**src/rtl/rx_fifo_ctrl_mux.sv**
```systemverilog
// ----------------------------------------------------------------------------
// rx_fifo_ctrl_mux
// Rx FIFO byte serialiser for up to NR receivers. On spd_rdy it snapshots the
// I/Q samples of every receiver and streams the selected base receiver first,
// then each receiver flagged in Sync (ascending, base excluded). Every sample
// goes out MSB-first as bytes: I bytes, then Q bytes. A full FIFO sends the
// block into CLEAR, which requests a flush until the FIFO reports empty.
//
// Ports
//   clock          system clock, rising edge
//   reset          synchronous, active-low
//   Rx_number      base receiver index (values >= NR select receiver 0)
//   data_in_I/Q    flattened samples, receiver k at [k*SW +: SW]
//   spd_rdy        new sample set available (level)
//   Sync           extra receivers to send after the base
//   fifo_full      Rx byte FIFO full
//   Rx_fifo_empty  Rx byte FIFO empty
//   wrenable       byte write strobe (registered)
//   data_out       byte to the FIFO (registered, holds when idle)
//   convert_state  combinational: idle in WAIT with no pending sample set
//   fifo_clear     FIFO flush request (registered)
//   clear_count    saturating count of flush events (registered)
// ----------------------------------------------------------------------------
module rx_fifo_ctrl_mux #(
   parameter int unsigned NR           = 8,
   parameter int unsigned SAMPLE_BYTES = 3,
   parameter int unsigned CNT_W        = 16
) (
   input  logic                            clock,
   input  logic                            reset,
   input  logic [$clog2(NR)-1:0]           Rx_number,
   input  logic [NR*8*SAMPLE_BYTES-1:0]    data_in_I,
   input  logic [NR*8*SAMPLE_BYTES-1:0]    data_in_Q,
   input  logic                            spd_rdy,
   input  logic [NR-1:0]                   Sync,
   input  logic                            fifo_full,
   input  logic                            Rx_fifo_empty,
   output logic                            wrenable,
   output logic [7:0]                      data_out,
   output logic                            convert_state,
   output logic                            fifo_clear,
   output logic [CNT_W-1:0]                clear_count
);

   localparam int unsigned SW     = 8 * SAMPLE_BYTES;
   localparam int unsigned CH_W   = $clog2(NR);
   localparam int unsigned NBYTES = 2 * SAMPLE_BYTES;
   localparam int unsigned BIDX_W = $clog2(NBYTES);
   localparam int unsigned VEC_W  = NR * SW;

   localparam logic [BIDX_W-1:0] LAST_BYTE = BIDX_W'(NBYTES - 1);

   typedef enum logic [1:0] {
      ST_WAIT  = 2'd0,
      ST_SEND  = 2'd1,
      ST_HOLD  = 2'd2,
      ST_CLEAR = 2'd3
   } state_t;

   state_t              state_q,   state_d;
   logic [VEC_W-1:0]    snap_i_q,  snap_i_d;
   logic [VEC_W-1:0]    snap_q_q,  snap_q_d;
   logic [CH_W-1:0]     cur_ch_q,  cur_ch_d;
   logic [NR-1:0]       pend_q,    pend_d;
   logic [BIDX_W-1:0]   byte_q,    byte_d;
   logic                wr_q,      wr_d;
   logic [7:0]          dout_q,    dout_d;
   logic                clr_q,     clr_d;
   logic [CNT_W-1:0]    cnt_q,     cnt_d;
   logic [CH_W-1:0]     base_c;

   // Byte idx of a channel's slot: 0..SB-1 walk I from MSB, SB..2SB-1 walk Q.
   function automatic logic [7:0] pick_byte(input logic [VEC_W-1:0]  iv,
                                            input logic [VEC_W-1:0]  qv,
                                            input logic [CH_W-1:0]   ch,
                                            input logic [BIDX_W-1:0] idx);
      logic [SW-1:0] s;
      int unsigned   sel;
      if (32'(idx) < SAMPLE_BYTES) begin
         s   = iv[32'(ch) * SW +: SW];
         sel = SAMPLE_BYTES - 1 - 32'(idx);
      end else begin
         s   = qv[32'(ch) * SW +: SW];
         sel = NBYTES - 1 - 32'(idx);
      end
      return s[sel * 8 +: 8];
   endfunction

   // Lowest set bit of the pending mask gives the next channel in ascending order.
   function automatic logic [CH_W-1:0] lowest_set(input logic [NR-1:0] m);
      logic [CH_W-1:0] r;
      r = '0;
      for (int i = NR - 1; i >= 0; i--) begin
         if (m[i]) r = CH_W'(i);
      end
      return r;
   endfunction

   // Out-of-range base receiver falls back to receiver 0.
   always_comb begin
      base_c = Rx_number;
      if (32'(Rx_number) >= NR) base_c = '0;
   end

   // State and datapath registers.
   always_ff @(posedge clock) begin
      if (!reset) begin
         state_q  <= ST_WAIT;
         snap_i_q <= '0;
         snap_q_q <= '0;
         cur_ch_q <= '0;
         pend_q   <= '0;
         byte_q   <= '0;
         wr_q     <= 1'b0;
         dout_q   <= 8'h00;
         clr_q    <= 1'b0;
         cnt_q    <= '0;
      end else begin
         state_q  <= state_d;
         snap_i_q <= snap_i_d;
         snap_q_q <= snap_q_d;
         cur_ch_q <= cur_ch_d;
         pend_q   <= pend_d;
         byte_q   <= byte_d;
         wr_q     <= wr_d;
         dout_q   <= dout_d;
         clr_q    <= clr_d;
         cnt_q    <= cnt_d;
      end
   end

   // Next-state and next-output logic.
   always_comb begin
      state_d  = state_q;
      snap_i_d = snap_i_q;
      snap_q_d = snap_q_q;
      cur_ch_d = cur_ch_q;
      pend_d   = pend_q;
      byte_d   = byte_q;
      wr_d     = 1'b0;
      dout_d   = dout_q;
      clr_d    = 1'b0;
      cnt_d    = cnt_q;

      case (state_q)
         ST_WAIT: begin
            if (fifo_full) begin
               // Flush has priority; a pending sample set waits for the return.
               state_d = ST_CLEAR;
               clr_d   = 1'b1;
               if (cnt_q != '1) cnt_d = cnt_q + CNT_W'(1);
            end else if (spd_rdy) begin
               snap_i_d         = data_in_I;
               snap_q_d         = data_in_Q;
               cur_ch_d         = base_c;
               pend_d           = Sync;
               pend_d[base_c]   = 1'b0;
               byte_d           = '0;
               wr_d             = 1'b1;
               dout_d           = pick_byte(data_in_I, data_in_Q, base_c, '0);
               state_d          = ST_SEND;
            end
         end

         ST_SEND: begin
            wr_d = 1'b1;
            if (byte_q == LAST_BYTE) begin
               if (pend_q == '0) begin
                  wr_d    = 1'b0;
                  state_d = ST_HOLD;
               end else begin
                  // Move straight to the next channel so wrenable has no gap.
                  cur_ch_d         = lowest_set(pend_q);
                  pend_d[cur_ch_d] = 1'b0;
                  byte_d           = '0;
                  dout_d           = pick_byte(snap_i_q, snap_q_q, cur_ch_d, '0);
               end
            end else begin
               byte_d = byte_q + BIDX_W'(1);
               dout_d = pick_byte(snap_i_q, snap_q_q, cur_ch_q, byte_d);
            end
         end

         ST_HOLD: begin
            if (!spd_rdy) state_d = ST_WAIT;
         end

         ST_CLEAR: begin
            clr_d = 1'b1;
            if (Rx_fifo_empty) begin
               clr_d   = 1'b0;
               state_d = ST_WAIT;
            end
         end

         default: begin
            state_d = ST_WAIT;
         end
      endcase
   end

   assign wrenable      = wr_q;
   assign data_out      = dout_q;
   assign fifo_clear    = clr_q;
   assign clear_count   = cnt_q;
   assign convert_state = (state_q == ST_WAIT) && !spd_rdy;

endmodule
```
**config.mk**
```make
export PLATFORM = ihp-sg13g2
export DESIGN_NAME = rx_fifo_ctrl_mux
export DESIGN_NICKNAME = d
export VERILOG_FILES = /design/src/rtl/rx_fifo_ctrl_mux.sv
export SDC_FILE = /design/constraint.sdc
export NUM_CORES = 1
export LEC_CHECK = 0
export BUFFER_PORTS_ARGS = -buffer_cell sg13g2_buf_4
export CAP_MARGIN = 20
export CORE_UTILIZATION = 61
export DETAILED_ROUTE_END_ITERATION = 7
export PLACE_DENSITY = 0.87
export SLEW_MARGIN = 20
export SYNTH_ARGS = -nofsm -noshare
export SYNTH_HDL_FRONTEND = slang
export SYNTH_SLANG_ARGS = --single-unit
```
**constraint.sdc**
```tcl
create_clock -name clock -period 2.9 [get_ports clock]
set_clock_uncertainty 0.05 [all_clocks]
set_input_delay 0.725 -clock clock [delete_from_list [all_inputs] [get_ports clock]]
set_output_delay 0.725 -clock clock [all_outputs]
set_load 0.02 [all_outputs]
```
Yosys cells after proc, flatten, opt, wreduce, memory -nomap -nowiden --
Cells that the tools add are included.
Word-level totals: input bits 400, output and inout bits 27, word-level logic and storage cells 114, flip-flop bits (word level) 426
Cells by class: $lt $le $gt $ge 5, multiplexer cells 56, multipliers 3, shift-type cells 5, reductions and logical operators 12, bitwise gates (word level) 5, $add $sub $neg 4, equal/unequal tests 14
Operators with widths (count):
- 192-bit by 9-bit variable part select with 24-bit output | 4
- 29-bit two-way mux | 3
- 24-bit two-way mux | 3
- 8-bit two-way mux | 8
- 3-bit two-way mux | 19
- 24-bit by 33-bit variable part select with 8-bit output | 1
- 8-bit one-hot mux with 2 select lines | 2
- 16-bit by 1-bit adder with 16-bit output (second input constant) | 1
- 8-bit AND | 2
- 16-bit != test (second input constant) | 1
- 8-bit inverter | 2
- 3-bit by 2-bit multiplier with 5-bit output (second input constant) | 3
- 2-bit != test (second input constant) | 7
- 2-bit two-way mux | 6
- 3-bit one-hot mux with 2 select lines | 2
- 5-bit AND reduction | 2
- 8-bit zero test | 1
- 3-bit by 4-bit < comparator with 1-bit output (second input constant) | 2
- 1-bit two-way mux | 8
- 2-bit one-hot mux with 4 select lines | 1
- 1-bit demux with 3-bit select | 2
- 3-bit by 1-bit greater-or-equal comparator with 1-bit output (second input constant) | 2
- 3-bit != test (second input constant) | 2
- 3-bit AND reduction | 2
- other kinds (14) | 18

Depth between registers and ports, before layout --
Gate-level depths: netlist (run 1).
depth after elaboration 20, depth in mapped cells 11, gate-level depth less buffers 7

Least setup slack after synthesis (run 1) --
No wires, ideal clock.
kind input to output, from input port spd_rdy, to output port convert_state, path buffers 1, arrival time 1.042 ns, stages 2, required time 2.125 ns, slack 1.083 ns, path through buf_1 nor3_1
On the way: word-level cells in the longest chain between the ends 2
RTL lines:
- start, declared | RTL line 34 | input logic spd_rdy,
- 1-bit zero test | RTL line 206 | assign convert_state = (state_q == ST_WAIT) && !spd_rdy;
- 1-bit logical AND | RTL line 206
- end, declared | RTL line 40 | output logic convert_state,
Every way passes these cells.

Final worst setup path (run 1) --
from register cur_ch_q[2], to register dout_q[5], in the netlist data_out[5]
On the way: word-level cells in the longest chain between the ends 8, elaborated cells between the ends (all ways) 9, those cells by class mul (1); shift (3); mux (5)
RTL lines:
- start, declared | RTL line 63 | logic [CH_W-1:0] cur_ch_q, cur_ch_d;
- start signal, assigned | RTL line 122 | cur_ch_q <= cur_ch_d;
- 3-bit by 2-bit multiplier with 5-bit output (*) | RTL line 80, 83
- 192-bit by 9-bit variable part select with 24-bit output, on equally long branches | RTL line 83, 80
- 24-bit two-way mux (*) | RTL line 79 | if (32'(idx) < SAMPLE_BYTES) begin
- 24-bit two-way mux (*) | RTL line 167 | if (byte_q == LAST_BYTE) begin
- 24-bit two-way mux (*) | RTL line 145 | case (state_q)
- 24-bit by 33-bit variable part select with 8-bit output (*) | RTL line 86 | return s[sel * 8 +: 8];
- 8-bit two-way mux (*) | RTL line 167
- 8-bit one-hot mux with 2 select lines (*) | RTL line 145
- end signal, assigned | RTL line 126 | dout_q <= dout_d;
- end, declared | RTL line 67 | logic [7:0] dout_q, dout_d;
Every way passes the cells marked *; elsewhere a longest branch is shown, timed or not. The select of a mux whose other input is x is not followed. A chain may end at the register's enable or synchronous reset.

==> impl_metrics.json, run 1 <==
{
  "status": "completed",
  "max_stage_delay_ns": 0.34,
  "nets": 3866,
  "syn_area_per_cell_um2": 16.4,
  "route.metal4.wl_um": 8760,
  "first_global_vias": 21100,
  "cts_tree": "done",
  "dp.cells": 3401,
  "critical_path.cell_chain": "buf_2 -> buf_1 -> mux2_1 -> mux4_1 -> a22oi_1 -> a21oi_1 -> nor4_1 -> o21ai_1",
  "pin_count": 427,
  "vdd_ir_drop_max_uv": 7130,
  "cts.repair.resized": 0,
  "wl_per_cell_um": 30.8,
  "cts_hold_buffers": 0,
  "starting_utilization_of_the_core_area_pct": 61.6,
  "grt_antenna_before_repair": 0,
  "critPathSlowestCell": "sg13g2_nor4_1",
  "sequential_fraction_of_the_synthesis_area_pct": 50.9,
  "via_count": 21600,
  "final_cell_mix": "821 x sg13g2_nand2_1, 427 x sg13g2_a21oi_1, 427 x sg13g2_buf_4, 426 x sg13g2_dfrbpq_1, 426 x sg13g2_tiehi",
  "cellPowerDensity_nw_per_um2": 283,
  "final_design_area_no_fill_um2": 53200,
  "worst_r2r_src": "cur_ch_q[2]",
  "critical-path-top-delay-family": "multiplexers",
  "cts_htree_levels": 3,
  "fill_cells": 2480,
  "worst-path-stages": 8,
  "detail_route.first_pass.iterations": 5,
  "synth.top_cells.by_area": "sg13g2_dfrbpq_1 51%, sg13g2_nand2_1 15%, sg13g2_a21oi_1 9.5%",
  "cp_max_fo": 8,
  "worstRegToRegCells": 8,
  "fanout_violations": 0,
  "hold_path_depth": 2,
  "maxClockFrequency_ghz": 0.450,
  "grt_remaining_overflow": 0,
  "leakage_uw": 1.22,
  "critical_path_buf_inv_count": 2,
  "hpwl_um": 87800,
  "synth_largest_type_area_fraction_pct": 50.9,
  "finalWorstPathRequiredPeriod_ns": 2.22,
  "ff_latch_area_um2": 20900,
  "vias_per_cell": 6.22,
  "mappedNetlistArea_um2": 41000,
  "routed_wirelength_um": 107000,
  "die-height_um": 294,
  "detail-route-antenna-nets": 0,
  "drive_above_1_share_pct": 14.8,
  "cp_data_arrival_time_ns": 2.38,
  "cts.path.max_buffers": 3,
  "timing.hold.worst.start": "data_out[7]",
  "area_growth_syn_to_layout_pct": 29.9,
  "finish.utilization_pct": 80.1,
  "totalPowerFinal_uw": 15100,
  "metal3RoutedLength_um": 44100,
  "worst_skew_pair_latency_ns": 0.35,
  "report.final.slew_viol_count": 0,
  "critical_path_class": "flop to flop",
  "worst_setup_hold_path_clk_slew_ns": 0.03,
  "critical_path.startpoint_type": "flop",
  "synthesis.instances": 2499,
  "layout_worst_path_cycle_share_pct": 76.6,
  "cap_viol_max_count": 0,
  "setup-violations-final": 0,
  "finalHoldViolCount": 0,
  "cts_root_buf": "sg13g2_buf_8",
  "cts_inserted_buffers": 63,
  "mostFrequentLayoutCell": "sg13g2_nand2_1",
  "area_leader_netlist": "sg13g2_dfrbpq_1",
  "crit_required_ns": 3.05,
  "rsz_0062_raised_after_global_routing": "false",
  "remaining_drc_errors": 0,
  "synth.ff_latch_count": 426,
  "placement.io_buffers": 426,
  "multi_input_area_um2": 18100,
  "cts.sink_count": 426,
  "synth_cell_type_count": 35,
  "gp_routability_congestion": 0.597,
  "final_cell_count_no_fill": 3467,
  "slew_headroom_pct": 69.5,
  "critical_path.endpoint_type": "flop",
  "worst_slew_pin_slew_ns": 0.765,
  "well_tap_count": 0,
  "type_of_the_most_critical_hold_path": "flop to flop",
  "die_width_um": 294,
  "dpl_cell_area_um2": 50400,
  "placeableCoreArea_um2": 66500,
  "grt_start_max_net_pins": 9,
  "postCtsSetupBuffers": 0,
  "ys_warn_count": 1,
  "num_rows": 68,
  "first_iter_violations": 1883,
  "routed.top_layer": "Metal5",
  "grt_pass1_wl_um": 157000,
  "timing.setup.tns_ns": 0,
  "crit_start": "cur_ch_q[2]",
  "diodes": 0,
  "groute.usage.overall_pct": 15.6,
  "floorplan.die_area_um2": 86600,
  "wire_length_on_metal2_um": 53500
}
[path summary, 6_finish.rpt]
| kind | endpoint | slack (ns) |
|---|---|---|
| worst max-delay path | data_out[5] | 0.68 |
| worst min-delay path | data_out[7] | 0.24 |
| worst max register to register | data_out[5] | 0.68 |
| worst min register to register | data_out[7] | 0.24 |
[layout make-up]
| type | count | area share, % |
|---|---|---|
| Clock buffer | 66 | 5.26 |
| Inverter | 13 | 0.133 |
| Multi-Input combinational cell | 1825 | 34.0 |
| Sequential cell | 426 | 39.2 |
| Tie cell | 426 | 5.81 |
| Timing Repair Buffer | 711 | 15.6 |
[synth_stat cells]
cell type / count
sg13g2_nand2_1: 821
sg13g2_a21oi_1: 427
sg13g2_dfrbpq_1: 426
sg13g2_buf_1: 167
sg13g2_o21ai_1: 95
sg13g2_mux2_1: 81
sg13g2_mux4_1: 68
sg13g2_nand2b_1: 67
sg13g2_a22oi_1: 57
sg13g2_nor2_1: 56
sg13g2_buf_2: 54
sg13g2_nand3_1: 25
sg13g2_nor2b_1: 23
sg13g2_a221oi_1: 21
sg13g2_and2_1: 15
sg13g2_inv_1: 13
sg13g2_xor2_1: 11
sg13g2_buf_4: 10
sg13g2_nand4_1: 9
sg13g2_a21o_1: 8
sg13g2_nor3_1: 8
sg13g2_and4_1: 4
sg13g2_nand3b_1: 4
sg13g2_nor4_1: 4
sg13g2_or2_1: 4
sg13g2_xnor2_1: 4
sg13g2_buf_8: 3
sg13g2_or4_1: 3
sg13g2_a21oi_2: 2
sg13g2_and3_1: 2
sg13g2_nor2_2: 2
sg13g2_or3_1: 2
sg13g2_and3_2: 1
sg13g2_nor3_2: 1
sg13g2_tiehi: 1
[logic make-up after synthesis]
kind of cell              Yosys count  share of synthesized area, %
xor gates and xnor gates           15                         0.531
buffers and inverters             247                          4.85
DFF                               426                          50.9
and+or+nand+nor                  1051                          19.6
other                               1                        0.0177
AOI/OAI and AO/OA                 610                          14.1
muxes                             149                          9.91
[per-stage QoR]
stage	hold WS [ns]	worst slack (ns)
6_report	0.244	0.678
5_1_grt	0.256	0.539
4_1_cts	0.245	0.685
3_5_place_dp	0.230	0.519
3_3_place_gp	0.228	0.669
2_1_floorplan	0.225	1.08
[state kept, by name, summed over array words and instances, names as in the netlist, 2 cells and up]
register,count
clear_count,16
cur_ch_q,3
snap_q_q,192
byte_q,3
snap_i_q,192
data_out,8
state_q,2
pend_q,8
[worst min-delay path, cell delays in order (launching register included)]
cell and delay, ns:
sg13g2_dfrbpq_1 0.18, sg13g2_nand2_1 0.04, sg13g2_o21ai_1 0.04
[where the power goes]
| part | switching (µW) | total, µW | internal [µW] |
|---|---|---|---|
| Clock | 1710 | 4770 | 3060 |
| Sequential | 137 | 8510 | 8380 |
| Combinational | 946 | 1780 | 833 |
| Total | 2790 | 15100 | 12300 |
[routing by layer]
metal   track usage, %  vias up
Metal5               0        -
Metal4            1.31       45
Metal3            23.2     1165
Metal2            39.6     9929
Metal1               -    10400
Note: power is estimated with default switching activity, not from simulation.
==> run 2, diff against run 1 <==
--- a/config.mk
+++ b/config.mk
@@ -7,9 +7,9 @@
 export LEC_CHECK = 0
 export BUFFER_PORTS_ARGS = -buffer_cell sg13g2_buf_4
 export CAP_MARGIN = 20
-export CORE_UTILIZATION = 61
+export CORE_UTILIZATION = 57
 export DETAILED_ROUTE_END_ITERATION = 7
-export PLACE_DENSITY = 0.87
+export PLACE_DENSITY = 0.82
 export SLEW_MARGIN = 20
 export SYNTH_ARGS = -nofsm -noshare
 export SYNTH_HDL_FRONTEND = slang
==> constraint.sdc (replaced) <==
create_clock -name clock -period 2.2 [get_ports clock]
set_clock_uncertainty 0.05 [all_clocks]
set_input_delay 0.55 -clock clock [delete_from_list [all_inputs] [get_ports clock]]
set_output_delay 0.55 -clock clock [all_outputs]
set_load 0.02 [all_outputs]
==> impl_metrics.json, run 2 (synthesized netlist as in run 1, its figures left out) <==
{
  "report.final.slew_viol_count": 0,
  "rsz_0062_raised_after_global_routing": "false",
  "critical_path.endpoint_type": "flop",
  "critical_path_class": "flop to flop",
  "grt_start_max_net_pins": 9,
  "diodes": 0,
  "final_cell_count_no_fill": 3503,
  "area_growth_syn_to_layout_pct": 31.1,
  "placement.io_buffers": 426,
  "timing.hold.worst.start": "snap_q_q[79]",
  "worst_r2r_src": "cur_ch_q[2]",
  "placeableCoreArea_um2": 70900,
  "cts_htree_levels": 3,
  "cp_common_cell": "sg13g2_buf_1",
  "critical-path-top-delay-family": "compound AO/OA/AOI/OAI gates",
  "grt_pass1_wl_um": 159000,
  "num_rows": 70,
  "wl_per_cell_um": 30.7,
  "dp.cells": 3437,
  "leakage_uw": 1.44,
  "gr-usage-metal4_pct": 0.936,
  "status": "completed",
  "floorplan.die_area_um2": 91900,
  "grt_antenna_before_repair": 0,
  "crit_start": "cur_ch_q[2]",
  "mostFrequentLayoutCell": "sg13g2_nand2_1",
  "starting_utilization_of_the_core_area_pct": 57.8,
  "first_iter_violations": 1691,
  "cts.repair.resized": 0,
  "cts_hold_buffers": 0,
  "gr-usage-metal3_pct": 22.6,
  "cts_inserted_buffers": 63,
  "groute.usage.overall_pct": 14.8,
  "worst_slew_pin_slew_ns": 0.517,
  "drive_above_1_share_pct": 15.5,
  "final_cell_mix": "821 x sg13g2_nand2_1, 429 x sg13g2_buf_4, 427 x sg13g2_a21oi_1, 426 x sg13g2_dfrbpq_1, 426 x sg13g2_tiehi",
  "gp_routability_congestion": 0.593,
  "cellPowerDensity_nw_per_um2": 371,
  "vdd_ir_drop_max_uv": 9820,
  "top_usage_layer": "Metal2",
  "cts.path.max_buffers": 3,
  "pin_count": 427,
  "totalPowerFinal_uw": 19900,
  "die_width_um": 303,
  "first_global_vias": 21300,
  "critical_path.cell_chain": "buf_1 -> buf_1 -> buf_1 -> nand2b_1 -> o21ai_1 -> a22oi_1 -> a221oi_1 -> a21o_1 -> nand3_1 -> a21o_1",
  "well_tap_count": 0,
  "routed_wirelength_um": 108000,
  "type_of_the_most_critical_hold_path": "flop to flop",
  "hpwl_um": 89200,
  "critical_path.startpoint_type": "flop",
  "cp_data_arrival_time_ns": 2.13,
  "slew_headroom_pct": 79.4,
  "remaining_drc_errors": 0,
  "die-height_um": 303,
  "finalWorstPathRequiredPeriod_ns": 1.94,
  "timing.setup.tns_ns": 0,
  "worst_hold_slack_ns": 0.247,
  "max_stage_delay_ns": 0.26,
  "vias_per_cell": 6.10,
  "cts.sink_count": 426,
  "worst_skew_pair_latency_ns": 0.35,
  "layout_worst_path_cycle_share_pct": 88.3,
  "detail_route.first_pass.iterations": 5,
  "cts_tree": "done",
  "cts_root_buf": "sg13g2_buf_8",
  "critical_path_buf_inv_count": 3,
  "cp_max_fo": 6,
  "maxClockFrequency_ghz": 0.515,
  "cap_viol_max_count": 0,
  "crit_required_ns": 2.38,
  "postCtsSetupBuffers": 0,
  "critPathSlowestCell": "sg13g2_dfrbpq_1",
  "setup-violations-final": 0,
  "worst_setup_hold_path_clk_slew_ns": 0.03,
  "grt_remaining_overflow": 0,
  "finalHoldViolCount": 0,
  "fanout_violations": 0,
  "nets": 3902,
  "detail-route-antenna-nets": 0,
  "metal2_usage_pct": 37.1,
  "via_count": 21400
}
[run 2: path summary, 6_finish.rpt]
path             endpoint  slack [ns]  cells past startpoint
min          snap_q_q[79]        0.25                      2
max           data_out[4]        0.26                     10
min reg2reg  snap_q_q[79]        0.25                      2
max reg2reg   data_out[4]        0.26                     10
[run 2: power breakdown]
part	switching (µW)	internal (µW)
Combinational	1270	1150
Clock	2240	4040
Sequential	188	11000
[run 2: worst register-to-register path, delay by kind of cell, from the launching register on]
family / cells / stage delay (ns)
AO/OA/AOI/OAI: 5 / 0.75
AND/OR/NAND/NOR: 2 / 0.22
flip-flops: 1 / 0.26
buffers and inverters: 3 / 0.55
[run 2: final cells by class]
class,count,area [µm²]
fillers,2994,17200
flip-flops and latches,426,20900
tie cells,426,3090
inverters,13,70.8
repair buffers,747,8770
clock buffers,66,2800
multi-input cells,1825,18100
[run 2: through the flow]
stage                     cell area (µm²)  setup slack, ns  util, %
after CTS                           53700            0.303     75.8
final                               53700            0.258     75.8
after global routing                53700            0.145     75.8
after detailed placement            50900            0.296     71.8
after floorplan                     44100            0.563        -
after global placement              50900            0.330     71.8
[run 2: per-layer routing]
layer   wire length, µm  vias up  part of all wire, %
Metal5              288        -                 0.27
Metal4             7210       20                  6.7
Metal3            45800      949                   43
Metal2            54300     9897                   50
Metal1                -    10500                    -
==> run 3, diff against run 2 <==
--- a/config.mk
+++ b/config.mk
@@ -7,6 +7,7 @@
 export LEC_CHECK = 0
 export BUFFER_PORTS_ARGS = -buffer_cell sg13g2_buf_4
 export CAP_MARGIN = 20
+export CORE_MARGIN = 20
 export CORE_UTILIZATION = 57
 export DETAILED_ROUTE_END_ITERATION = 7
 export PLACE_DENSITY = 0.82
==> impl_metrics.json, run 3 (synthesized netlist as in run 1, its figures left out) <==
{
  "status": "completed",
  "nets": 3911,
  "fanout_violations": 0,
  "num_rows": 70,
  "maxClockFrequency_ghz": 0.497,
  "cts_tree": "done",
  "cts_inserted_buffers": 63,
  "first_iter_violations": 1625,
  "critical_path.endpoint_type": "flop",
  "die-height_um": 308,
  "cp_data_arrival_time_ns": 2.19,
  "detail-route-antenna-nets": 0,
  "layout_worst_path_cycle_share_pct": 91.4,
  "cts_htree_levels": 3,
  "route.metal4.wl_um": 7200,
  "leakage_uw": 1.44,
  "placement.io_buffers": 426,
  "diodes": 0,
  "worst_r2r_src": "cur_ch_q[0]",
  "metal3RoutedLength_um": 47400,
  "finalWorstPathRequiredPeriod_ns": 2.01,
  "worst_setup_hold_path_clk_slew_ns": 0.03,
  "critical_path_class": "flop to flop",
  "dpl_cell_area_um2": 51200,
  "starting_utilization_of_the_core_area_pct": 57.8,
  "cts.path.max_buffers": 3,
  "worst_skew_pair_latency_ns": 0.35,
  "timing.hold.worst.start": "snap_q_q[186]",
  "setup-violations-final": 0,
  "detail_route.first_pass.iterations": 5,
  "crit_required_ns": 2.38,
  "grt_antenna_before_repair": 0,
  "placeableCoreArea_um2": 70900,
  "final_cell_count_no_fill": 3512,
  "crit_start": "cur_ch_q[0]",
  "postCtsSetupBuffers": 0,
  "routed_wirelength_um": 110000,
  "critical_path.reg2reg.endpoint": "data_out[4]",
  "worst_slew_pin_slew_ns": 0.556,
  "critical_path.startpoint_type": "flop",
  "hold_path_depth": 2,
  "gp_routability_congestion": 0.585,
  "rsz_0062_raised_after_global_routing": "false",
  "drive_above_1_share_pct": 16.0,
  "cts.repair.resized": 0,
  "well_tap_count": 0,
  "groute.usage.overall_pct": 14.8,
  "finalHoldViolCount": 0,
  "final_design_area_no_fill_um2": 54000,
  "timing.setup.tns_ns": 0,
  "worstRegToRegCells": 8,
  "slew_headroom_pct": 77.8,
  "wl_per_cell_um": 31.3,
  "cp_max_fo": 8,
  "first_global_vias": 21500,
  "cts_root_buf": "sg13g2_buf_8",
  "die_width_um": 308,
  "mostFrequentLayoutCell": "sg13g2_nand2_1",
  "min_delay_worst_endpoint": "snap_q_q[186]",
  "pin_count": 427,
  "finish.utilization_pct": 76.2,
  "wire_length_on_metal2_um": 55300,
  "grt_remaining_overflow": 0,
  "vdd_ir_drop_max_uv": 14400,
  "type_of_the_most_critical_hold_path": "flop to flop",
  "cellPowerDensity_nw_per_um2": 370,
  "grt_start_max_net_pins": 9,
  "area_growth_syn_to_layout_pct": 31.7,
  "routed.top_layer": "Metal5",
  "vias_per_cell": 6.10,
  "cts_hold_buffers": 0,
  "remaining_drc_errors": 0,
  "cts.sink_count": 426,
  "hpwl_um": 91200,
  "r2r_setup_slack_ns": 0.19,
  "report.final.slew_viol_count": 0,
  "cap_viol_max_count": 0,
  "via_count": 21400,
  "final_cell_mix": "821 x sg13g2_nand2_1, 436 x sg13g2_buf_4, 427 x sg13g2_a21oi_1, 426 x sg13g2_dfrbpq_1, 426 x sg13g2_tiehi",
  "dp.cells": 3446,
  "floorplan.die_area_um2": 95000,
  "grt_pass1_wl_um": 161000
}
## run 3: cell count changes in the layout (fill, tap and decap cells not counted), sizes merged
cell  previous run  this run
buf            813       822
## run 3: how the worst max path moves through the flow
stage	end	slack, ns
2_1_floorplan	data_out[7]	0.56
3_3_place_gp	snap_i_q[157]	0.17
3_5_place_dp	snap_i_q[9]	-0.17
4_1_cts	snap_i_q[9]	0.10
5_1_grt	data_out[4]	0.08
6_report	data_out[4]	0.19
## run 3: final cells by class
cell class,instances,area [µm²]
clock buffers,66,2800
fillers,2934,16900
tie cells,426,3090
multi-input cells,1825,18100
repair buffers,756,9010
flip-flops and latches,426,20900
inverters,13,70.8
## run 3: worst max-delay path: stages, from the launching register on
cell and delay, ns:
sg13g2_dfrbpq_1 0.33, sg13g2_buf_1 0.15, sg13g2_buf_1 0.17, sg13g2_nor2b_1 0.31
sg13g2_a22oi_1 0.17, sg13g2_a221oi_1 0.25, sg13g2_a21o_1 0.19, sg13g2_nand3_1 0.12
sg13g2_a21o_1 0.14
## run 3: metrics by stage
| step | total power (µW) | hold slack [ns] | worst slack (ns) |
|---|---|---|---|
| 3_3_place_gp | 13600 | 0.234 | 0.175 |
| 5_1_grt | 20400 | 0.256 | 0.0778 |
| 2_1_floorplan | 12600 | 0.225 | 0.563 |
| 6_report | 20000 | 0.246 | 0.190 |
| 4_1_cts | 19900 | 0.245 | 0.105 |
| 3_5_place_dp | 13700 | 0.238 | -0.170 |
## run 3: per-layer routing
metal   global-route usage (%)  up-vias
Metal3                    22.9      915
Metal4                    1.10       14
Metal5                       0        -
Metal1                       -    10500
Metal2                    36.7    10000
## run 3: report_power, final
part | internal, µW | switching, µW | total [µW]
combinational | 1170 | 1280 | 2450
sequential | 11000 | 192 | 11200
clock | 4040 | 2240 | 6280
